==> src/rtl/mem_port_arbiter.sv <==
// N-port round-robin memory request arbiter with read-tag remapping.
// One registered request per cycle; read responses are routed back by tag with the original ID.
module mem_port_arbiter #(
    parameter int unsigned NUM_PORTS  = 2,
    parameter int unsigned DATA_WIDTH = 32,
    parameter int unsigned ID_WIDTH   = 4
) (
    input  logic                             clk,
    input  logic                             reset,
    input  logic [NUM_PORTS-1:0]             port_valid_in,
    input  logic [NUM_PORTS*DATA_WIDTH-1:0]  port_addr_in,
    input  logic [NUM_PORTS*DATA_WIDTH-1:0]  port_data_in,
    input  logic [NUM_PORTS-1:0]             port_rw_in,
    input  logic [NUM_PORTS*ID_WIDTH-1:0]    port_id_in,
    output logic [NUM_PORTS-1:0]             port_stall_out,
    output logic [NUM_PORTS-1:0]             port_ready_out,
    output logic [DATA_WIDTH-1:0]            port_data_out,
    output logic [ID_WIDTH-1:0]              port_id_out,
    output logic [DATA_WIDTH-1:0]            mem_addr_out,
    output logic [DATA_WIDTH-1:0]            mem_data_out,
    output logic                             mem_rw_out,
    output logic [ID_WIDTH-1:0]              mem_id_out,
    output logic                             mem_valid_out,
    input  logic [DATA_WIDTH-1:0]            mem_data_in,
    input  logic [ID_WIDTH-1:0]              mem_id_in,
    input  logic                             mem_ready_in,
    input  logic                             mem_stall_in,
    output logic [ID_WIDTH:0]                outstanding_out,
    output logic                             err_out
);

    localparam int unsigned Depth = 1 << ID_WIDTH;
    localparam int unsigned PtrW  = (NUM_PORTS > 1) ? $clog2(NUM_PORTS) : 1;
    localparam int unsigned CntW  = ID_WIDTH + 1;

    logic [PtrW-1:0]       rr_q, rr_d;
    logic                  or_valid_q;
    logic [DATA_WIDTH-1:0] or_addr_q, or_data_q;
    logic                  or_rw_q;
    logic [ID_WIDTH-1:0]   or_id_q;

    logic [Depth-1:0]      tag_used_q, tag_used_d;
    logic [PtrW-1:0]       tag_port_q [Depth];
    logic [ID_WIDTH-1:0]   tag_oid_q  [Depth];

    logic [NUM_PORTS-1:0]  ready_q, ready_d;
    logic [DATA_WIDTH-1:0] rdata_q;
    logic [ID_WIDTH-1:0]   rid_q;
    logic                  err_q;
    logic [CntW-1:0]       outst_q, outst_d;

    logic [NUM_PORTS-1:0]  eligible;
    logic                  free_avail, grant_found, can_accept, accept, alloc, resp_hit;
    logic [PtrW-1:0]       grant_idx;
    logic [ID_WIDTH-1:0]   free_tag;
    logic [DATA_WIDTH-1:0] sel_addr, sel_data;
    logic                  sel_rw;
    logic [ID_WIDTH-1:0]   sel_id;

    // Lowest-index free tag, judged on the table state at the start of the cycle.
    always_comb begin
        free_tag = '0;
        for (int i = int'(Depth) - 1; i >= 0; i--) begin
            if (!tag_used_q[i]) free_tag = ID_WIDTH'(i);
        end
    end

    always_comb begin
        int unsigned idx;
        logic [PtrW-1:0] cand;
        free_avail = ~&tag_used_q;
        for (int unsigned p = 0; p < NUM_PORTS; p++) begin
            eligible[p] = port_valid_in[p] & (port_rw_in[p] | free_avail);
        end

        grant_found = 1'b0;
        grant_idx   = '0;
        for (int unsigned k = 0; k < NUM_PORTS; k++) begin
            idx = 32'(rr_q) + k;
            if (idx >= NUM_PORTS) idx = idx - NUM_PORTS;
            cand = PtrW'(idx);
            if (!grant_found && eligible[cand]) begin
                grant_found = 1'b1;
                grant_idx   = cand;
            end
        end

        can_accept = ~or_valid_q | ~mem_stall_in;
        accept     = grant_found & can_accept;

        port_stall_out = '1;
        if (accept) port_stall_out[grant_idx] = 1'b0;

        sel_addr = '0;
        sel_data = '0;
        sel_rw   = 1'b0;
        sel_id   = '0;
        for (int unsigned p = 0; p < NUM_PORTS; p++) begin
            if (PtrW'(p) == grant_idx) begin
                sel_addr = port_addr_in[p*DATA_WIDTH +: DATA_WIDTH];
                sel_data = port_data_in[p*DATA_WIDTH +: DATA_WIDTH];
                sel_rw   = port_rw_in[p];
                sel_id   = port_id_in[p*ID_WIDTH +: ID_WIDTH];
            end
        end
        alloc = accept & ~sel_rw;
    end

    always_comb begin
        resp_hit = mem_ready_in & tag_used_q[mem_id_in];
        ready_d  = '0;
        if (resp_hit) ready_d[tag_port_q[mem_id_in]] = 1'b1;

        // Free and alloc never target the same entry: one is in use, the other free.
        tag_used_d = tag_used_q;
        if (resp_hit) tag_used_d[mem_id_in] = 1'b0;
        if (alloc)    tag_used_d[free_tag]  = 1'b1;

        outst_d = outst_q + CntW'(alloc) - CntW'(resp_hit);

        rr_d = rr_q;
        if (accept) begin
            rr_d = (grant_idx == PtrW'(NUM_PORTS - 1)) ? '0 : grant_idx + 1'b1;
        end
    end

    always_ff @(posedge clk or negedge reset) begin
        if (!reset) begin
            rr_q       <= '0;
            or_valid_q <= 1'b0;
            or_addr_q  <= '0;
            or_data_q  <= '0;
            or_rw_q    <= 1'b0;
            or_id_q    <= '0;
            tag_used_q <= '0;
            ready_q    <= '0;
            rdata_q    <= '0;
            rid_q      <= '0;
            err_q      <= 1'b0;
            outst_q    <= '0;
            for (int i = 0; i < int'(Depth); i++) begin
                tag_port_q[i] <= '0;
                tag_oid_q[i]  <= '0;
            end
        end else begin
            rr_q       <= rr_d;
            tag_used_q <= tag_used_d;
            outst_q    <= outst_d;
            ready_q    <= ready_d;

            if (accept) begin
                or_valid_q <= 1'b1;
                or_addr_q  <= sel_addr;
                or_data_q  <= sel_data;
                or_rw_q    <= sel_rw;
                or_id_q    <= sel_rw ? '0 : free_tag;
            end else if (or_valid_q && !mem_stall_in) begin
                or_valid_q <= 1'b0;
            end

            if (alloc) begin
                tag_port_q[free_tag] <= grant_idx;
                tag_oid_q[free_tag]  <= sel_id;
            end

            if (resp_hit) begin
                rdata_q <= mem_data_in;
                rid_q   <= tag_oid_q[mem_id_in];
            end
            if (mem_ready_in && !tag_used_q[mem_id_in]) err_q <= 1'b1;
        end
    end

    assign mem_valid_out   = or_valid_q;
    assign mem_addr_out    = or_addr_q;
    assign mem_data_out    = or_data_q;
    assign mem_rw_out      = or_rw_q;
    assign mem_id_out      = or_id_q;
    assign port_ready_out  = ready_q;
    assign port_data_out   = rdata_q;
    assign port_id_out     = rid_q;
    assign outstanding_out = outst_q;
    assign err_out         = err_q;

endmodule

==> config.mk <==
export PLATFORM = ihp-sg13g2
export DESIGN_NAME = mem_port_arbiter
export DESIGN_NICKNAME = d
export VERILOG_FILES = /design/src/rtl/mem_port_arbiter.sv
export SDC_FILE = /design/constraint.sdc
export NUM_CORES = 1
export LEC_CHECK = 0
export BUFFER_PORTS_ARGS = -buffer_cell sg13g2_buf_2
export CAP_MARGIN = 20
export CORE_ASPECT_RATIO = 0.7
export CORE_UTILIZATION = 54
export CTS_BUF_LIST = sg13g2_buf_16
export DETAILED_ROUTE_END_ITERATION = 8
export PLACE_DENSITY_LB_ADDON = 0.1
export REMOVE_ABC_BUFFERS = 1
export SLEW_MARGIN = 20
export SYNTH_ARGS = -nofsm -noshare
export SYNTH_HDL_FRONTEND = slang
export SYNTH_SLANG_ARGS = --single-unit
==> constraint.sdc <==
create_clock -name clk -period 1.96 [get_ports clk]
set_input_delay 0.098 -clock clk [delete_from_list [all_inputs] [get_ports clk]]
set_output_delay 0.098 -clock clk [all_outputs]
set_load 0.05 [all_outputs]
== Word-level counts from Yosys, hierarchy flattened ==
Index checks and enable logic that the tools add are counted.

* ROM bits: 0
* Input bits: 180
* Output and inout bits: 116
* Memory bits (writable): 0
* Register bits: 211
* Memories kept: 0
* Bits in latches: 0

* Mux-type cells: 60
* Reductions and logical operators: 14
* Bitwise operators: 17
* Div/mod/pow operators: 0
* Add/sub/neg operators: 6
* Shift-type cells: 0
* $lt $le $gt $ge: 15
* Equal/unequal tests: 0
* $mul: 0

{| class="wikitable"
|+ Operator list
! kind !! count
|-
| $mux 4 || 21
|-
| $bwmux 64 || 1
|-
| $mux 32 || 2
|-
| $mux 16 || 2
|-
| $mux 1 || 22
|-
| $and 16x16->16 || 1
|-
| $bmux 4 s4 || 1
|-
| $bwmux 16 || 1
|-
| $demux 4 s4 || 1
|-
| $not 16->16 || 1
|-
| $or 16x16->16 || 1
|-
| $reduce_and 16->1 || 1
|-
| $demux 1 s4 || 3
|-
| $ge 5x5->1 const B || 2
|-
| $lt 4x5->1 const B || 2
|-
| $not 4->5 || 2
|-
| $bmux 1 s4 || 2
|-
| $ge 4x1->1 const B || 2
|-
| $logic_and 1x1->1 || 8
|-
| $lt 1x2->1 const B || 4
|-
| $add 5x1->5 || 1
|-
| $and 1x1->1 || 5
|-
| $lt 5x1->1 const B || 1
|-
| $sub 5x1->5 || 1
|-
| other kinds (13) || 24
|}

== Logic depth before layout (Yosys ltp) ==
Gate-level depths: netlist of the first run.

* Depth in word-level cells: 22
* Mapped depth: 11
* Gate-level depth less buffers: 6

== Least setup slack after synthesis of the first run ==
No wires, ideal clock.

* Path kind: register to register
* Start point: register tag_used_q[5]
* End point: register rr_q
* Required time: 1.830 ns
* Path buffers: 5
* Slack: 0.275 ns
* Stages on the path, launching flop included: 12
* Data arrival time: 1.554 ns
* Setup time: 0.130 ns
* Period minus slack after synthesis: 1.685 ns
* Cells stage by stage: dfrbpq_1 > buf_8 > nand4_1 > or4_1 > buf_4 > o21ai_1 > nor2b_2 > buf_8 > buf_16 > buf_16 > nand2b_1 > o21ai_1

* Longest elaborated chain between the ends: 12

{| class="wikitable"
|+ Ends and longest elaborated chain
! what !! line !! source
|-
| start: declaration || 42 || <nowiki>logic [Depth-1:0] tag_used_q, tag_used_d;</nowiki>
|-
| start signal: assignment || 147 || <nowiki>tag_used_q <= tag_used_d;</nowiki>
|-
| $reduce_and 16->1 * || 71 || <nowiki>free_avail = ~&tag_used_q;</nowiki>
|-
| $logic_not 1->1 * || 71 ||
|-
| $or 1x1->1 || 73 || <nowiki>eligible[p] = port_valid_in[p] & (port_rw_in[p] | free_avail);</nowiki>
|-
| $and 1x1->1 || 73 ||
|-
| $mux 1 (not written as such) (2 in a row) || 82 || <nowiki>if (!grant_found && eligible[cand]) begin</nowiki>
|-
| $mux 1 || 82 ||
|-
| $logic_not 1->1 || 82 ||
|-
| $logic_and 1x1->1 || 82 ||
|-
| $mux 1 || 82 ||
|-
| $add 1x1->1 || 123 || <nowiki>rr_d = (grant_idx == PtrW'(NUM_PORTS - 1)) ? '0 : grant_idx + 1'b1;</nowiki>
|-
| $mux 1 || 123 ||
|-
| end signal: assignment || 146 || <nowiki>rr_q <= rr_d;</nowiki>
|-
| end: declaration || 36 || <nowiki>logic [PtrW-1:0] rr_q, rr_d;</nowiki>
|}

Every way passes the cells marked *; elsewhere a longest branch is shown, timed or not. The select of a mux whose other input is x is not followed.
A chain may end at the register's enable or synchronous reset.

== Worst setup path after layout of the first run ==
* Start point: register tag_used_q[4]
* End point: output port port_stall_out[1]

* Longest elaborated chain between the ends: 16

{| class="wikitable"
|+ Ends and longest elaborated chain
! what !! line !! source
|-
| $reduce_and 16->1 * || 71 ||
|-
| $logic_not 1->1 * || 71 ||
|-
| $or 1x1->1 || 73 ||
|-
| $and 1x1->1 || 73 ||
|-
| $mux 1 (not written as such) (2 in a row) || 82 ||
|-
| $mux 1 || 82 ||
|-
| $logic_not 1->1 || 82 ||
|-
| $logic_and 1x1->1 || 82 ||
|-
| $mux 1 || 82 ||
|-
| $lt 1x2->1 (not written as such) / $ge 1x1->1 (equally long branches) || 92 || <nowiki>if (accept) port_stall_out[grant_idx] = 1'b0;</nowiki>
|-
| $logic_and 1x1->1 (not written as such) || 92 ||
|-
| $mux 1 (not written as such) || 92 ||
|-
| $demux 1 s1 || 92 ||
|-
| $not 2->2 (no line) || n/a ||
|-
| $mux 2 * || 92 ||
|-
| end: declaration || 15 || <nowiki>output logic [NUM_PORTS-1:0] port_stall_out,</nowiki>
|}

Marked as above.

==> insert_results.sql, run 1 <==
INSERT INTO impl_metrics (metric_group, metric, value, unit) VALUES
('status', 'run_status', 'completed', ''),
('floorplan', 'boundaryPins', '296', ''),
('logic_synthesis', 'synth_seq_area_share', '0.553', ''),
('power', 'ir_drop', '0.0101', 'V'),
('clock_tree', 'clock_latency', '0.25', 'ns'),
('critical_path', 'timing.critical_path.arrival', '1.72', 'ns'),
('clock_tree', 'clock_path_buffers', '3', ''),
('critical_path', 'crit_path_frequent_cell', 'sg13g2_buf_2', ''),
('sta', 'fin_worst_skew', '0.00922', 'ns'),
('critical_path', 'crit_required', '1.86', 'ns'),
('floorplan', 'dieArea', '0.0491', 'mm²'),
('sta', 'finalWorstPathRequiredPeriod', '1.82', 'ns'),
('critical_path', 'critical_path.cell_chain', 'nand4_1 > or4_1 > buf_1 > o21ai_1 > a21oi_1 > buf_2 > buf_2 > nand2_1 > buf_2', ''),
('sta', 'fmaxAchievable', '549', 'MHz'),
('power', 'static-leakage-power', '857', 'nW'),
('critical_path', 'worstPathBufferInverterCount', '4', ''),
('global_routing', 'globalRouteOverflowTotal', '0', ''),
('sta', 'timing.final.crit_share', '0.929', ''),
('route', 'vias_per_cell', '6.31', ''),
('finish', 'postLayoutCoreUtil', '0.683', ''),
('sta', 'report.final.setup_viol', '0', ''),
('floorplan', 'die_w', '257', 'µm'),
('critical_path', 'critical-path-slowest-cell', 'sg13g2_or4_1', ''),
('logic_synthesis', 'syn_area', '0.0187', 'mm²'),
('critical_path', 'critPathCaptureType', 'primary output', ''),
('logic_synthesis', 'synth_comb_area_leader', 'multiplexers', ''),
('finish', 'layoutNonFillerInstCount', '1105', ''),
('clock_tree', 'worst_setup_hold_path_clk_slew', '0.03', 'ns'),
('placed_design', 'port_buf_inserts', '295', ''),
('global_routing', 'grt_max_degree', '9', ''),
('logic_synthesis', 'ys.warnings.count', '1', ''),
('clock_tree', 'cts_tree', 'done', ''),
('critical_path', 'crit_type', 'reg2out', ''),
('placed_design', 'place_hpwl', '31900', 'µm'),
('run', 'max-cap-violations', '0', ''),
('finish', 'antenna_cells_inserted', '0', ''),
('clock_tree', 'clockRootBuffer', 'sg13g2_buf_16', ''),
('finish', 'nFillCells', '1460', ''),
('finish', 'areaGrowthSynthToFinish', '22.4', '%'),
('global_routing', 'grt_use_total', '0.102', ''),
('route', 'routed-via-count', '6972', ''),
('global_routing', 'grt_first_pass_wirelength', '58000', 'µm'),
('logic_synthesis', 'synth_xor_area_frac', '0.00466', ''),
('floorplan', 'placeable_area', '0.0335', 'mm²'),
('floorplan', 'n_tap_cell', '0', ''),
('sta', 'worst_pin_slew', '0.423', 'ns'),
('route', 'drt_first_iter_violations', '355', ''),
('floorplan', 'rows', '40', ''),
('sta', 'drv_fanout', '0', ''),
('logic_synthesis', 'synth-compound-area-share', '0.0264', ''),
('sta', 'setup_tns', '0', 'ns'),
('logic_synthesis', 'synthMuxAreaShare', '0.303', ''),
('critical_path', 'timing.critical_path.slowest_cell_delay', '0.29', 'ns'),
('power', 'power_density', '655', 'mW/mm²'),
('finish', 'layout-drive-gt1-share', '0.340', ''),
('route', 'route.final.wire_length', '39500', 'µm'),
('sta', 'final.setup.worst_slack', '0.139', 'ns'),
('route', 'first_pass_iters', '4', ''),
('logic_synthesis', 'syn-mean-instance-area', '26.0', 'µm²'),
('placed_design', 'placedCellCount', '1066', ''),
('logic_synthesis', 'yosys.cell_types.count', '30', ''),
('hold_path', 'min-delay-path-class', 'in2reg', ''),
('sta', 'timing.final.hold_violations', '0', ''),
('logic_synthesis', 'register_bit_total_from_synthesis', '211', ''),
('critical_path', 'crit_path_max_fanout', '8', ''),
('global_routing', 'grt_antenna_before_repair', '0', ''),
('sta', 'final.hold.worst_slack', '0.0460', 'ns'),
('critical_path', 'path_delay_family', 'simple AND/OR/NAND/NOR gates', ''),
('global_routing', 'number_of_global_route_vias_before_repair', '7664', ''),
('placed_design', 'placement.setup.worst_slack', '0.117', 'ns'),
('finish', 'nNetsFinal', '1285', ''),
('clock_tree', 'htreeDepth', '2', ''),
('placed_design', 'gp_congestion', '0.573', ''),
('route', 'wire_per_inst', '35.8', 'µm'),
('floorplan', 'height_of_the_die', '191', 'µm'),
('logic_synthesis', 'syn-instance-count', '718', ''),
('clock_tree', 'total_cts_buffers', '32', ''),
('route', 'drt_drc_violations_left', '0', ''),
('logic_synthesis', 'synthSimpleGateAreaFrac', '0.0510', ''),
('clock_tree', 'clock_sinks', '211', ''),
('floorplan', 'floorplan.initialDensity', '0.558', ''),
('sta', 'drv_slew', '0', ''),
('critical_path', 'critical_path.startpoint_type', 'flop', ''),
('route', 'postRouteAntennaNets', '0', ''),
('sta', 'slew_limit_headroom', '0.831', '');
registers in the layout, indices dropped and copies added, names as in the netlist:
register and cells:
mem_id_out 4, tag_used_q 16, mem_rw_out 1, tag_oid_q 64, rr_q 1, mem_data_out 32
port_data_out 32, mem_addr_out 32, port_ready_out 2, err_out 1, port_id_out 4, tag_port_q 16
mem_valid_out 1, outstanding_out 5
through the flow:
stage	area (µm²)	total power, mW
6_report	22900	15.0
5_1_grt	22900	15.4
4_1_cts	22800	15.0
3_5_place_dp	21300	11.2
3_3_place_gp	21300	11.2
2_1_floorplan	17600	10.1
synth_stat cells:
master | n | area [µm²]
sg13g2_a21o_1 | 8 | 102
sg13g2_a21oi_1 | 10 | 90.7
sg13g2_a221oi_1 | 2 | 29.0
sg13g2_and2_1 | 6 | 54.4
sg13g2_and3_1 | 1 | 12.7
sg13g2_buf_1 | 29 | 210
sg13g2_buf_16 | 12 | 544
sg13g2_buf_2 | 13 | 118
sg13g2_buf_4 | 5 | 72.6
sg13g2_buf_8 | 7 | 165
sg13g2_dfrbpq_1 | 211 | 10300
sg13g2_inv_1 | 10 | 54.4
sg13g2_mux2_1 | 249 | 4520
sg13g2_mux4_1 | 30 | 1140
sg13g2_nand2_1 | 18 | 131
sg13g2_nand2b_1 | 11 | 99.8
sg13g2_nand3_1 | 6 | 54.4
sg13g2_nand3b_1 | 2 | 25.4
sg13g2_nand4_1 | 12 | 131
sg13g2_nor2_1 | 9 | 65.3
sg13g2_nor2b_1 | 6 | 54.4
sg13g2_nor2b_2 | 1 | 12.7
sg13g2_nor3_1 | 4 | 36.3
sg13g2_nor4_1 | 5 | 54.4
sg13g2_nor4_2 | 6 | 131
sg13g2_o21ai_1 | 30 | 272
sg13g2_or2_1 | 7 | 63.5
sg13g2_or4_1 | 2 | 29.0
sg13g2_xnor2_1 | 4 | 58.1
sg13g2_xor2_1 | 2 | 29.0
layer usage:
layer,up-vias,wire length (µm),track usage
Metal1,3575,-,-
Metal2,3314,20900,0.243
Metal4,0,527,0.00194
Metal3,83,18100,0.171
Metal5,-,0,0
cell families after synthesis:
group                     count (synthesis)
and+or+nand+nor                          96
AOI/OAI and AO/OA                        50
muxes                                   279
xor gates and xnor gates                  6
buffers and inverters                    76
DFF                                     211
what timing repair did:
action                     CTS  global route
pin swaps                    5             6
gates cloned                 0             0
hold endpoints to repair     0             0
resized for setup            0            16
setup endpoints to repair    2             2
setup buffers                3             2
hold buffers                 0             0
power breakdown:
part	total (mW)	switching (mW)	internal, mW
sequential	7.69	0.415	7.28
clock	3.76	1.24	2.52
combinational	3.52	2.10	1.43
total	15.0	3.75	11.2
placed cells by master, fill, tap and decap left out, drive strengths merged:
cell type,instances
nor4,11
a21o,8
nand2,18
o21ai,30
nand3b,2
xnor2,4
and2,6
or2,7
buf,453
nand4,12
or4,2
inv,10
a21oi,10
mux4,30
and3,1
xor2,2
nor2,9
a221oi,2
nand2b,11
nor2b,7
nor3,4
mux2,249
nand3,6
dfrbpq,211
worst paths after layout:
path / startpoint / to / slack [ns] / cells past startpoint
setup / recovery: tag_used_q[4] / port_stall_out[1] / 0.14 / 9
hold / removal: mem_data_in[26] / port_data_out[26] / 0.05 / 2
setup reg to reg: tag_used_q[4] / mem_data_out[11] / 0.19 / 8
hold reg to reg: outstanding_out[4] / outstanding_out[4] / 0.28 / 1
max in group asynchronous: reset / tag_oid_q[20] / 1.15 / 4
min in group asynchronous: reset / tag_used_q[0] / 0.26 / 2
cell type report:
| class | instances | area (µm²) | share of cell area |
|---|---|---|---|
| sequential | 211 | 10400 | 0.452 |
| multi-input combinational | 431 | 7200 | 0.315 |
| timing repair buffer | 419 | 3730 | 0.163 |
| clock buffer | 34 | 1540 | 0.0674 |
| inverter | 10 | 54.4 | 0.00238 |
Power figures use the tool's default switching activity.
==> inputs of run 2 (changes only) <==
MAX_ROUTING_LAYER = Metal4   (was default)
==> run 2 against run 1 <==
Against the previous run: critical path depth is the same; cell count unchanged; count of clock-buffer cells in the layout did not move; critical endpoint unchanged.
==> insert_results.sql, run 2 (synthesized netlist as in run 1, its figures left out) <==
INSERT INTO impl_metrics (metric_group, metric, value, unit) VALUES
('critical_path', 'reg2reg_slack', '0.15', 'ns'),
('critical_path', 'timing.critical_path.slowest_cell_delay', '0.30', 'ns'),
('sta', 'fin_worst_skew', '0.00882', 'ns'),
('critical_path', 'crit_path_frequent_cell', 'sg13g2_buf_2', ''),
('hold_path', 'hold_end', 'port_data_out[26]', ''),
('route', 'route.final.wire_length', '39700', 'µm'),
('floorplan', 'height_of_the_die', '191', 'µm'),
('finish', 'layoutNonFillerInstCount', '1105', ''),
('global_routing', 'metal2_usage', '0.244', ''),
('placed_design', 'port_buf_inserts', '295', ''),
('critical_path', 'critical_path.cell_chain', 'nand4_1 > or4_1 > buf_1 > o21ai_1 > a21oi_1 > buf_2 > buf_2 > nand2_1 > buf_2', ''),
('critical_path', 'critical-path-slowest-cell', 'sg13g2_or4_1', ''),
('finish', 'largest_reg_flops', '64', ''),
('hold_path', 'worst_hold_path_cells', '2', ''),
('critical_path', 'crit_type', 'reg2out', ''),
('finish', 'design_area', '0.0229', 'mm²'),
('clock_tree', 'cts_tree', 'done', ''),
('finish', 'nNetsFinal', '1285', ''),
('sta', 'slew_limit_headroom', '0.829', ''),
('critical_path', 'ff2ff_path_depth', '9', ''),
('finish', 'regMostFlops', 'tag_oid_q', ''),
('route', 'drt_first_iter_violations', '388', ''),
('critical_path', 'cp-startpoint', 'tag_used_q[15]', ''),
('clock_tree', 'clockRootBuffer', 'sg13g2_buf_16', ''),
('power', 'ir_drop', '0.0101', 'V'),
('floorplan', 'boundaryPins', '296', ''),
('critical_path', 'crit_required', '1.86', 'ns'),
('floorplan', 'floorplan.initialDensity', '0.558', ''),
('clock_tree', 'cts_hold_buffers_added', '0', ''),
('floorplan', 'die_w', '257', 'µm'),
('critical_path', 'timing.critical_path.arrival', '1.75', 'ns'),
('finish', 'multi_input_comb_area', '0.00720', 'mm²'),
('sta', 'fmaxAchievable', '542', 'MHz'),
('power', 'static-leakage-power', '857', 'nW'),
('global_routing', 'grt_first_pass_wirelength', '58100', 'µm'),
('sta', 'timing.final.crit_share', '0.941', ''),
('sta', 'finalWorstPathRequiredPeriod', '1.84', 'ns'),
('global_routing', 'grt_antenna_before_repair', '0', ''),
('sta', 'timing.final.hold_violations', '0', ''),
('clock_tree', 'total_cts_buffers', '32', ''),
('sta', 'report.final.setup_viol', '0', ''),
('critical_path', 'critical_path.startpoint_type', 'flop', ''),
('route', 'routed-via-count', '7028', ''),
('hold_path', 'min-delay-path-class', 'in2reg', ''),
('floorplan', 'placeable_area', '0.0335', 'mm²'),
('global_routing', 'busiest_layer', 'Metal2', ''),
('hold_path', 'holdCritStartpoint', 'mem_data_in[26]', ''),
('finish', 'nFillCells', '1460', ''),
('placed_design', 'gp_congestion', '0.719', ''),
('placed_design', 'place_hpwl', '31900', 'µm'),
('placed_design', 'post_dp_cell_area', '0.0213', 'mm²'),
('critical_path', 'critPathCaptureType', 'primary output', ''),
('power', 'fin_total_pwr', '15.0', 'mW'),
('floorplan', 'n_tap_cell', '0', ''),
('critical_path', 'crit_path_max_fanout', '8', ''),
('sta', 'final.hold.worst_slack', '0.0452', 'ns'),
('floorplan', 'rows', '40', ''),
('clock_tree', 'clock_sinks', '211', ''),
('clock_tree', 'clock_path_buffers', '3', ''),
('power', 'power_density', '655', 'mW/mm²'),
('finish', 'layout-drive-gt1-share', '0.340', ''),
('route', 'first_pass_iters', '4', ''),
('run', 'max-cap-violations', '0', ''),
('route', 'drt_drc_violations_left', '0', ''),
('finish', 'antenna_cells_inserted', '0', ''),
('sta', 'drv_fanout', '0', ''),
('finish', 'most_common_cell_after_layout_fill_and_taps_aside', 'sg13g2_buf_2', ''),
('route', 'postRouteAntennaNets', '0', ''),
('finish', 'mostFrequentLayoutCells', 'sg13g2_buf_2 (313), sg13g2_mux2_1 (249), sg13g2_dfrbpq_1 (201)', ''),
('route', 'wire_per_inst', '35.9', 'µm'),
('critical_path', 'reg2reg_from', 'tag_used_q[15]', ''),
('global_routing', 'grt_max_degree', '9', ''),
('clock_tree', 'htreeDepth', '2', ''),
('finish', 'areaGrowthSynthToFinish', '22.4', '%'),
('sta', 'drv_slew', '0', ''),
('critical_path', 'crit-reg2reg-capture', 'tag_port_q[1]', ''),
('route', 'vias_per_cell', '6.36', ''),
('placed_design', 'placedCellCount', '1066', ''),
('finish', 'register_area', '0.0104', 'mm²'),
('global_routing', 'groute.layer.metal4.usage', '0.00194', ''),
('sta', 'worst_pin_slew', '0.430', 'ns'),
('sta', 'setup_tns', '0', 'ns'),
('floorplan', 'dieArea', '0.0491', 'mm²'),
('global_routing', 'metal3_use_gr', '0.171', ''),
('status', 'run_status', 'completed', ''),
('global_routing', 'number_of_global_route_vias_before_repair', '7727', ''),
('global_routing', 'globalRouteOverflowTotal', '0', ''),
('clock_tree', 'clock_latency', '0.25', 'ns'),
('clock_tree', 'worst_setup_hold_path_clk_slew', '0.02', 'ns'),
('global_routing', 'grt_use_total', '0.141', '');
==> run 2: cell counts in the layout (fill, tap and decap cells not counted) <==
No cell type changed its count.
==> run 2: through the flow <==
step	setup slack, ns	utilization
after global placement	0.163	0.634
final	0.116	0.683
after CTS	0.000790	0.681
after global routing	-0.00567	0.683
after floorplan	-1.94	-
after detailed placement	0.117	0.634
==> run 2: timing repair <==
item,in CTS,in global routing
endpoints found under the setup margin,2,2
resized for setup,0,16
setup buffers,3,2
cloned,0,0
hold endpoints to repair,0,0
pin swaps,5,6
==> run 2: critical path, delay by kind of cell (launching register included) <==
kind,cells,cell delay (ns)
AO/OA/AOI/OAI,2,0.22
buffers and inverters,4,0.52
flip-flops,1,0.21
AND/OR/NAND/NOR,3,0.55
==> run 2: final cells by class <==
type / count / area share
multi-input cells: 431 / 0.315
flip-flops and latches: 211 / 0.452
repair buffers: 419 / 0.163
clock buffers: 34 / 0.0674
inverters: 10 / 0.00238
==> run 2: metal layers <==
| layer | routed length [µm] | up-vias |
|---|---|---|
| Metal4 | 655 | 0 |
| Metal3 | 18100 | 93 |
| Metal1 | - | 3576 |
| Metal2 | 20900 | 3359 |
| Metal5 | 0 | - |
==> run 2: worst max-delay path by stage <==
stage / end
after floorplan: rr_q
after global placement: mem_addr_out[18]
after detailed placement: mem_data_out[11]
after CTS: port_stall_out[0]
after global routing: port_stall_out[0]
final: port_stall_out[1]
==> run 2: where the power goes <==
group          switching, mW  internal [mW]
sequential             0.416           7.28
clock                   1.25           2.52
combinational           2.10           1.43
total                   3.77           11.2
==> inputs of run 3 (changes only) <==
CELL_PAD_IN_SITES_DETAIL_PLACEMENT = 1   (was default)
CELL_PAD_IN_SITES_GLOBAL_PLACEMENT = 2   (was default)
CORE_UTILIZATION = 39   (was 54)
MAX_ROUTING_LAYER = default   (was Metal4)
==> run 3 against run 2 <==
Against the previous run: via count is 2.5% lower; sequential share of layout area is 0.32 points lower; total power is 0.39% higher; register-to-register slack worse by 0.02 ns; critical path depth stayed put; critical path type unchanged; combinational power is 2% higher; count of clock-buffer cells in the layout stayed put; clock power is 1% higher; routed wire length is 7.9% higher.
==> insert_results.sql, run 3 (synthesized netlist as in run 1, its figures left out) <==
INSERT INTO impl_metrics (metric_group, metric, value, unit) VALUES
('status', 'run_status', 'completed', ''),
('route', 'first_pass_iters', '4', ''),
('power', 'power_density', '654', 'mW/mm²'),
('route', 'route.metal3.wl', '20500', 'µm'),
('sta', 'report.final.setup_viol', '0', ''),
('sta', 'finalWorstPathRequiredPeriod', '1.85', 'ns'),
('route', 'route.final.wire_length', '42800', 'µm'),
('finish', 'regMostFlops', 'tag_oid_q', ''),
('clock_tree', 'clock_sinks', '211', ''),
('critical_path', 'timing.critical_path.slowest_cell_delay', '0.27', 'ns'),
('finish', 'mostFrequentLayoutCells', 'sg13g2_buf_2 (318), sg13g2_mux2_1 (249), sg13g2_dfrbpq_1 (205)', ''),
('power', 'ir_drop', '0.0104', 'V'),
('floorplan', 'die_w', '297', 'µm'),
('clock_tree', 'clockRootBuffer', 'sg13g2_buf_16', ''),
('critical_path', 'crit_type', 'reg2out', ''),
('floorplan', 'boundaryPins', '296', ''),
('sta', 'final.hold.worst_slack', '0.0460', 'ns'),
('route', 'wire_per_inst', '38.5', 'µm'),
('route', 'routed-via-count', '6855', ''),
('sta', 'worst_pin_slew', '0.612', 'ns'),
('route', 'postRouteAntennaNets', '0', ''),
('sta', 'slew_limit_headroom', '0.756', ''),
('floorplan', 'dieArea', '0.0647', 'mm²'),
('floorplan', 'placeable_area', '0.0474', 'mm²'),
('route', 'drt_drc_violations_left', '0', ''),
('critical_path', 'timing.critical_path.arrival', '1.75', 'ns'),
('finish', 'layout-drive-gt1-share', '0.344', ''),
('global_routing', 'grt_max_degree', '9', ''),
('finish', 'postLayoutCoreUtil', '0.486', ''),
('sta', 'grt_setup_unrepaired', 'true', ''),
('finish', 'nFillCells', '2874', ''),
('clock_tree', 'cts_tree', 'done', ''),
('finish', 'layoutNonFillerInstCount', '1111', ''),
('critical_path', 'critical_path.startpoint_type', 'flop', ''),
('global_routing', 'grt_first_pass_wirelength', '62500', 'µm'),
('finish', 'largest_reg_flops', '64', ''),
('route', 'metal4_wirelength', '162', 'µm'),
('critical_path', 'crit_required', '1.86', 'ns'),
('global_routing', 'grt_use_total', '0.0844', ''),
('clock_tree', 'total_cts_buffers', '32', ''),
('critical_path', 'crit_path_max_fanout', '7', ''),
('route', 'vias_per_cell', '6.17', ''),
('critical_path', 'critical_path.cell_chain', 'nand4_1 > or4_1 > o21ai_1 > buf_2 > nor2b_2 > buf_8 > buf_4 > nand2b_1 > buf_8', ''),
('critical_path', 'critical-path-slowest-cell', 'sg13g2_or4_1', ''),
('floorplan', 'floorplan.initialDensity', '0.395', ''),
('placed_design', 'place_hpwl', '34300', 'µm'),
('global_routing', 'globalRouteOverflowTotal', '0', ''),
('hold_path', 'min-delay-path-class', 'in2reg', ''),
('placed_design', 'gp_congestion', '0.571', ''),
('finish', 'areaGrowthSynthToFinish', '23.2', '%'),
('floorplan', 'rows', '48', ''),
('sta', 'setup_tns', '0', 'ns'),
('floorplan', 'n_tap_cell', '0', ''),
('sta', 'fmaxAchievable', '540', 'MHz'),
('finish', 'most_common_cell_after_layout_fill_and_taps_aside', 'sg13g2_buf_2', ''),
('route', 'drt-metal2-wl', '22200', 'µm'),
('route', 'top_signal_layer_used', 'Metal4', ''),
('route', 'drt_first_iter_violations', '228', ''),
('finish', 'nNetsFinal', '1291', ''),
('placed_design', 'port_buf_inserts', '295', ''),
('power', 'static-leakage-power', '1620', 'nW'),
('clock_tree', 'cts_hold_buffers_added', '0', ''),
('clock_tree', 'htreeDepth', '2', ''),
('power', 'fin_total_pwr', '15.1', 'mW'),
('clock_tree', 'clock_latency', '0.25', 'ns'),
('global_routing', 'number_of_global_route_vias_before_repair', '7915', ''),
('floorplan', 'height_of_the_die', '218', 'µm'),
('sta', 'timing.final.crit_share', '0.945', ''),
('global_routing', 'grt_antenna_before_repair', '0', ''),
('clock_tree', 'worst_setup_hold_path_clk_slew', '0.02', 'ns'),
('run', 'max-cap-violations', '0', ''),
('sta', 'drv_fanout', '0', ''),
('clock_tree', 'clock_path_buffers', '3', ''),
('sta', 'timing.final.hold_violations', '0', ''),
('finish', 'antenna_cells_inserted', '0', ''),
('sta', 'drv_slew', '0', ''),
('placed_design', 'placedCellCount', '1070', ''),
('critical_path', 'critPathCaptureType', 'primary output', ''),
('sta', 'fin_worst_skew', '0.00705', 'ns'),
('critical_path', 'crit_path_frequent_cell', 'sg13g2_buf_8', '');
[run 3: repair_timing]
action                                  4_1_cts  5_1_grt
setup buffers                                 4        4
endpoints found under the setup margin        2       34
pin swaps                                     4        4
gates resized for setup                       7        6
cloned                                        0        0
hold endpoints to repair                      0        0
[run 3: worst max-delay path: cells and delay by family, from the launching register on]
family | cells | cell delay [ns]
AND/OR/NAND/NOR | 4 | 0.75
flip-flops | 1 | 0.21
buffers and inverters | 4 | 0.44
AO/OA/AOI/OAI | 1 | 0.11
[run 3: worst paths after layout]
kind / cells past startpoint / startpoint / to / slack, ns
min in group asynchronous: 1 / reset / port_data_out[14] / 0.14
max in group asynchronous: 5 / reset / mem_addr_out[25] / 1.20
min reg2reg: 1 / outstanding_out[4] / outstanding_out[4] / 0.28
min: 2 / mem_data_in[12] / port_data_out[12] / 0.05
max: 9 / tag_used_q[13] / port_stall_out[0] / 0.11
max reg2reg: 8 / tag_used_q[13] / tag_oid_q[46] / 0.13
[run 3: report_power, final]
group / internal (mW) / total, mW / switching, mW
combinational: 1.44 / 3.59 / 2.15
clock: 2.52 / 3.81 / 1.29
sequential: 7.27 / 7.66 / 0.385
[run 3: layout make-up]
| cell class | instances | area (µm²) | share of cell area |
|---|---|---|---|
| sequential | 211 | 10300 | 0.449 |
| multi-input combinational | 431 | 7200 | 0.313 |
| timing repair buffer | 425 | 3890 | 0.169 |
| clock buffer | 34 | 1540 | 0.0670 |
| inverter | 10 | 54.4 | 0.00236 |
[run 3: per-stage QoR]
step                cell area, µm²  setup slack (ns)
floorplan                    17600             -1.94
global placement             21400            0.0718
detailed placement           21400            0.0798
CTS                          23000            0.0150
global route                 23000           -0.0124
finish                       23000             0.108
[run 3: per-layer routing]
layer,GRT usage,vias up
Metal5,0,-
Metal4,0,0
Metal3,0.149,30
Metal2,0.192,3236
Metal1,-,3589
